$ cat config.mk
export PLATFORM = asap7
export DESIGN_NAME = lane_compositor
export DESIGN_NICKNAME = d
export VERILOG_FILES = /design/src/rtl/lane_compositor.sv
export SDC_FILE = /design/constraint.sdc
export NUM_CORES = 1
export LEC_CHECK = 0
export ABC_AREA = 1
export BUFFER_PORTS_ARGS = -buffer_cell BUFx4_ASAP7_75t_R
export CAP_MARGIN = 25
export CORE_AREA = 1.5 1.5 65.2 65.4
export CORNER = BC
export DETAILED_ROUTE_END_ITERATION = 10
export DIE_AREA = 0 0 66.7 66.9
export GPL_TIMING_DRIVEN = 0
export PLACE_DENSITY = 0.37
export SLEW_MARGIN = 20
export SYNTH_ARGS = -nofsm -noshare
export SYNTH_HDL_FRONTEND = slang
export SYNTH_SLANG_ARGS = --single-unit
$ cat constraint.sdc
# times in ps, capacitances in fF
create_clock -name clk -period 260 [get_ports clk]
set_input_delay 26 -clock clk [delete_from_list [all_inputs] [get_ports clk]]
set_output_delay 26 -clock clk [all_outputs]
set_load 1 [all_outputs]
$ cat src/rtl/lane_compositor.sv
// -----------------------------------------------------------------------------
// lane_compositor
//
// Purpose:
//   Composites the rhythm-game playfield over a background pixel stream.
//   It supports NUM_LANES lanes of configurable geometry. For each scan
//   position it selects the judgement line, the border columns, the key area,
//   a note, the lane track, or the background. The selection runs through a
//   2-stage pipeline: the 12-bit colour appears exactly 2 clk after its x/y.
//   Each lane has an 8-bit hit-flash timer. A key press loads the timer with
//   FLASH_FRAMES, and frame_tick decrements it by one per frame.
//
// Optional feature (macro LANE_PALETTE_EN):
//   When defined, notes are red (12'hF00) in even lanes and blue (12'h00F)
//   in odd lanes. When undefined, every note is red. Geometry and timing do
//   not change between the two builds.
//
// Ports:
//   clk         pixel clock
//   rst         asynchronous, active-low reset
//   x, y        scan column / row
//   frame_tick  one-cycle pulse per frame; decays the flash timers
//   keys        per-lane key held (already synchronised to clk)
//   tracks      per-lane note bitmaps, lane i at [i*TRACK_H +: TRACK_H]
//   bg_color    background pixel
//   bg_active   background pixel valid
//   color       composited pixel (registered)
//   in_play     pixel lies inside the playfield span (registered)
// -----------------------------------------------------------------------------
module lane_compositor #(
    parameter int NUM_LANES    = 4,
    parameter int LANE_W       = 100,
    parameter int BORDER_W     = 6,
    parameter int X0           = 50,
    parameter int JUDGE_Y      = 440,
    parameter int LINE_H       = 6,
    parameter int TRACK_H      = 480,
    parameter int FLASH_FRAMES = 8
) (
    input  logic                         clk,
    input  logic                         rst,
    input  logic [9:0]                   x,
    input  logic [8:0]                   y,
    input  logic                         frame_tick,
    input  logic [NUM_LANES-1:0]         keys,
    input  logic [NUM_LANES*TRACK_H-1:0] tracks,
    input  logic [11:0]                  bg_color,
    input  logic                         bg_active,
    output logic [11:0]                  color,
    output logic                         in_play
);

    localparam int P  = LANE_W + BORDER_W;
    localparam int XE = X0 + NUM_LANES * P + BORDER_W - 1;
    localparam int LW = (NUM_LANES > 1) ? $clog2(NUM_LANES) : 1;
    localparam logic [7:0] FLASH_LOAD = 8'(FLASH_FRAMES);

    // The judgement line and the borders share the same colour, so both map
    // to one class. R_TRACK covers the inner lane above the judgement line.
    // note_reg decides between note and track colour in stage 2.
    typedef enum logic [1:0] {
        R_OUT   = 2'd0,
        R_WHITE = 2'd1,
        R_KEY   = 2'd2,
        R_TRACK = 2'd3
    } region_t;

    // Widen the scan position once so that every comparison against the
    // integer geometry constants is a plain 32-bit unsigned compare.
    logic [31:0] x_ext;
    logic [31:0] y_ext;
    assign x_ext = {22'd0, x};
    assign y_ext = {23'd0, y};

    logic [NUM_LANES:0]   border_hit;
    logic [NUM_LANES-1:0] inner_hit;
    logic [NUM_LANES-1:0] note_bits;

    genvar gi;
    generate
        for (gi = 0; gi <= NUM_LANES; gi++) begin : g_border
            assign border_hit[gi] = (x_ext >= X0 + gi * P) &&
                                    (x_ext <= X0 + gi * P + BORDER_W - 1);
        end
        for (gi = 0; gi < NUM_LANES; gi++) begin : g_lane
            logic [TRACK_H-1:0] lane_bits;
            assign lane_bits      = tracks[gi*TRACK_H +: TRACK_H];
            assign inner_hit[gi]  = (x_ext >= X0 + gi * P + BORDER_W) &&
                                    (x_ext <= X0 + (gi + 1) * P - 1);
            // The row guards come first, so rows past the bitmap never read it.
            assign note_bits[gi]  = (y_ext < TRACK_H) && (y_ext < JUDGE_Y) &&
                                    lane_bits[y];
        end
    endgenerate

    // Flash timers and registered key copy.
    logic [NUM_LANES-1:0] key_q;
    logic [7:0]           flash_cnt [NUM_LANES];

    // The inner-lane hits are one-hot, so OR-reducing the masked per-lane bits
    // selects the current lane's attributes without a wide index mux.
    logic [LW-1:0] lane_sel;
    logic          key_sel;
    logic          flash_sel;
    logic          note_sel;

    always_comb begin
        lane_sel  = '0;
        key_sel   = 1'b0;
        flash_sel = 1'b0;
        note_sel  = 1'b0;
        for (int i = 0; i < NUM_LANES; i++) begin
            if (inner_hit[i]) begin
                lane_sel = LW'(i);
            end
            key_sel   = key_sel   | (inner_hit[i] & keys[i]);
            flash_sel = flash_sel | (inner_hit[i] & (flash_cnt[i] != 8'd0));
            note_sel  = note_sel  | (inner_hit[i] & note_bits[i]);
        end
    end

    logic    in_span;
    logic    judge_rows;
    logic    key_rows;
    region_t region_next;

    assign in_span    = (x_ext >= X0) && (x_ext <= XE);
    assign judge_rows = (y_ext >= JUDGE_Y) && (y_ext < JUDGE_Y + LINE_H);
    assign key_rows   = (y_ext >= JUDGE_Y + LINE_H);

    always_comb begin
        region_next = R_OUT;
        if (in_span && judge_rows) begin
            region_next = R_WHITE;
        end else if (|border_hit) begin
            region_next = R_WHITE;
        end else if (|inner_hit) begin
            region_next = key_rows ? R_KEY : R_TRACK;
        end
    end

    // Stage 1: classify the pixel.
    region_t       region_reg;
    logic [LW-1:0] lane_reg;
    logic          note_reg;
    logic          key_reg;
    logic          flash_reg;
    logic          span_reg;
    logic [11:0]   bg_color_reg;
    logic          bg_active_reg;

    always_ff @(posedge clk or negedge rst) begin
        if (!rst) begin
            region_reg    <= R_OUT;
            lane_reg      <= '0;
            note_reg      <= 1'b0;
            key_reg       <= 1'b0;
            flash_reg     <= 1'b0;
            span_reg      <= 1'b0;
            bg_color_reg  <= 12'h000;
            bg_active_reg <= 1'b0;
        end else begin
            region_reg    <= region_next;
            lane_reg      <= lane_sel;
            note_reg      <= note_sel;
            key_reg       <= key_sel;
            flash_reg     <= flash_sel;
            span_reg      <= in_span;
            bg_color_reg  <= bg_color;
            bg_active_reg <= bg_active;
        end
    end

    // Stage 2: resolve the class to a colour.
    logic [11:0] note_col;
    logic [11:0] color_next;
    logic        unused_lane;

    // Only the parity of the lane index matters, and only for the palette.
    assign unused_lane = ^lane_reg;

`ifdef LANE_PALETTE_EN
    assign note_col = lane_reg[0] ? 12'h00F : 12'hF00;
`else
    assign note_col = 12'hF00;
`endif

    always_comb begin
        color_next = 12'h000;
        case (region_reg)
            R_WHITE: color_next = 12'hFFF;
            R_KEY:   color_next = flash_reg ? 12'h0FF :
                                  (key_reg ? 12'h777 : 12'h444);
            R_TRACK: color_next = note_reg ? note_col :
                                  (key_reg ? 12'h777 : 12'h000);
            default: color_next = bg_active_reg ? bg_color_reg : 12'h000;
        endcase
    end

    always_ff @(posedge clk or negedge rst) begin
        if (!rst) begin
            color   <= 12'h000;
            in_play <= 1'b0;
        end else begin
            color   <= color_next;
            in_play <= span_reg;
        end
    end

    // Flash timers. A rising key edge takes priority over the frame decay,
    // and a key held across cycles produces no further rise.
    always_ff @(posedge clk or negedge rst) begin
        if (!rst) begin
            key_q <= '0;
            for (int i = 0; i < NUM_LANES; i++) begin
                flash_cnt[i] <= 8'd0;
            end
        end else begin
            key_q <= keys;
            for (int i = 0; i < NUM_LANES; i++) begin
                if (keys[i] && !key_q[i]) begin
                    flash_cnt[i] <= FLASH_LOAD;
                end else if (frame_tick && (flash_cnt[i] != 8'd0)) begin
                    flash_cnt[i] <= flash_cnt[i] - 8'd1;
                end
            end
        end
    end

endmodule

==> metrics.cfg <==
[run_status]
status=finished, violations left
violations=setup timing

[setup_path]
cpMostUsedCell=AOI21x1
critPathRequiredTime_ps=282
cp.arrival_ps=346
path_cells=BUFx12f -> INVx5 -> BUFx3 -> BUFx12f -> BUFx6f -> OAI21x1 -> AOI21x1 -> OAI21x1 -> NAND2x1 -> AOI21x1 -> OAI21x1 -> NAND2x1 -> AOI21x1 -> NAND2x1 -> AOI21x1 -> NOR2x1 -> AOI21x1
crit_fanout=10
path_class=in2reg
cpPeakStageDelay_ps=28
end_kind=register
worst-r2r-cell-count=10
reg2reg_slack_ps=29
slowest_stage=AOI21x1
crit_path_start_kind=input pin
regToRegEndpoint=flash_cnt[27]
r2r-start=flash_cnt[24]

[place]
gp_congestion=0.633
dp_slack_ps=-167
place_area_um2=663
dp_hpwl_mm=52.1
io_buffers=1963
placed_cells=7147

[flow_run]
cap_violations=0

[final_layout]
fin_util_pct=17.1
drive_gt1_share_pct=49.3
final_cell_mix=BUFx4, NAND2x1, AOI21x1
nNetsFinal=8557
instances_no_fill=7313
areaGrowthSynthToFinish_pct=57.9
num_antenna_cells=0
largest_register_ffs=32
stdcell_area_um2=694
final_common_cell=BUFx4

[cts]
clockBufferDepth=2
cts_max_level=3
cts_sinks=68
clock_latency_ps=40
clk_pin_slew_ps=11
cts_root_buffer=BUFx16f
cts_tree=built
numCtsBuffers=9

[power]
ir_drop_v=0.00567
power_density_nw_per_um2=8310
p_leak_nw=424

[routing]
dr_wl_m3_mm=27.1
routedWlPerCell_um=8.65
drc=0
ant_nets=0
vias_per_cell=8.33
m2Wirelength_mm=24.0
finalWirelength_mm=63.3
drtIter0Drc=604
num_vias=60900
first_pass_iters=5
wl_m4_mm=7.29

[die]
start_util_pct=10.8
core-area_um2=4060
die_x_um=66.7
die_h_um=66.9
rows=236
dieArea_um2=4460
pin_count=1972

[global_route]
gr-total-overflow=0
grt_max_degree=69
grt_pass1_wl_mm=72.5
grt_pass1_vias=51800
grtUsageTotal_pct=16.2

[yosys]
synth_cell_types=39
seq_area_frac_synth_pct=5.87
synth_top_area_cell=AOI21x1
synthTopCellsByArea=AOI21x1, NAND2x1, OAI21x1, OA21x2, DFFASRHQNx1
syn_avg_cell_area_um2=0.0997
synth_top_area_share_pct=17.1
netlist_instances=4407
synth-seq-cells=68
yosysWarnings=1
netlist_area_um2=439

[timing]
setup_slack_ps=-63.9
worst_slew_pin_slew_ps=188
finalSetupTns_ps=-63.9
timing.final.crit_period_ps=324
finalCritPeriodShare_pct=125
hold_viol=0
skew_ps=3.30
fmax_ghz=3.09
final_max_slew_viol_count=0
setup-violations-final=1
max_slew_margin_pct=41.2
rsz0062_at_grt=yes

[worst_hold_path]
hp-class=in2async

worst max-delay path: cells and delay by family:
family                 cells  cell delay (ps)
AOI/OAI and AO/OA          8              123
and+or+nand+nor            4               46
buffers and inverters      5               81
power breakdown:
| part | switching (W) | internal [W] | total [W] |
|---|---|---|---|
| Combinational | 0.00248 | 0.00215 | 0.00463 |
| Clock | 0.000222 | 0.000334 | 0.000556 |
| Sequential | 0.0000904 | 0.000485 | 0.000575 |
| Total | 0.00280 | 0.00297 | 0.00576 |
stage by stage:
stage / total power (W) / hold WS, ps
after floorplan: 0.00276 / 9.10
after global placement: 0.00502 / 31.1
after detailed placement: 0.00504 / 31.3
after CTS: 0.00573 / 1.88
after global routing: 0.00591 / 1.85
final: 0.00576 / 1.06
how the worst max path moves through the flow:
stage | startpoint | endpoint | slack [ps]
finish | y[1] | note_reg | -64
global route | y[1] | note_reg | -84
CTS | y[0] | note_reg | -57
detailed placement | y[5] | note_reg | -167
global placement | y[5] | note_reg | -166
floorplan | y[1] | note_reg | 24
logic make-up (layout without fill, tap and decap cells):
group / count (synthesis) / after routing / synth area share, %
other cells: 1 / 68 / 0.00995
simple gates: 1193 / 1193 / 24.0
buf+inv: 916 / 3045 / 13.5
xor+xnor: 9 / 9 / 0.328
compound gates: 2220 / 2220 / 56.3
flops: 68 / 68 / 5.87
cells in the mapped netlist (all sizes together):
cell type and count:
AND2 115, AND3 70, AND4 4, AND5 1, AO21 284, AO22 4
AO221 16, AO32 6, AOI21 644, AOI211 54, AOI22 4, AOI221 11
BUF 398, DFFASRHQN 68, INV 518, NAND2 847, NAND3 6, NOR2 125
NOR3 6, OA21 558, OA211 1, OAI21 633, OAI22 5, OR2 13
OR3 1, OR4 3, OR5 2, TIEHI 1, XNOR2 3, XOR2 6
layout make-up:
class	count	area, µm²
tie	68	2.97
inverter	518	22.8
timing repair buffer	2115	216
buffer	396	46.2
clock buffer	9	2.89
clock inverter	7	0.919
fill	17900	3360
sequential	68	25.8
multi-input combinational	3422	355
tap	710	20.7
repair_timing:
item,4_1_cts,5_1_grt
hold buffers,17,0
endpoints found under the setup margin,2,3
pin swaps,97,48
resized for setup,328,32
gates cloned,1,1
setup buffers,96,37
endpoints found under the hold margin,17,0
layer usage:
layer | track usage, % | part of all wire [%]
M5 | 7.10 | 7.7
M7 | 0.0246 | 0.024
M4 | 8.70 | 12
M3 | 29.9 | 43
M2 | 33.8 | 38
M6 | 0.0983 | 0.066
Power figures use the tool's default switching activity.
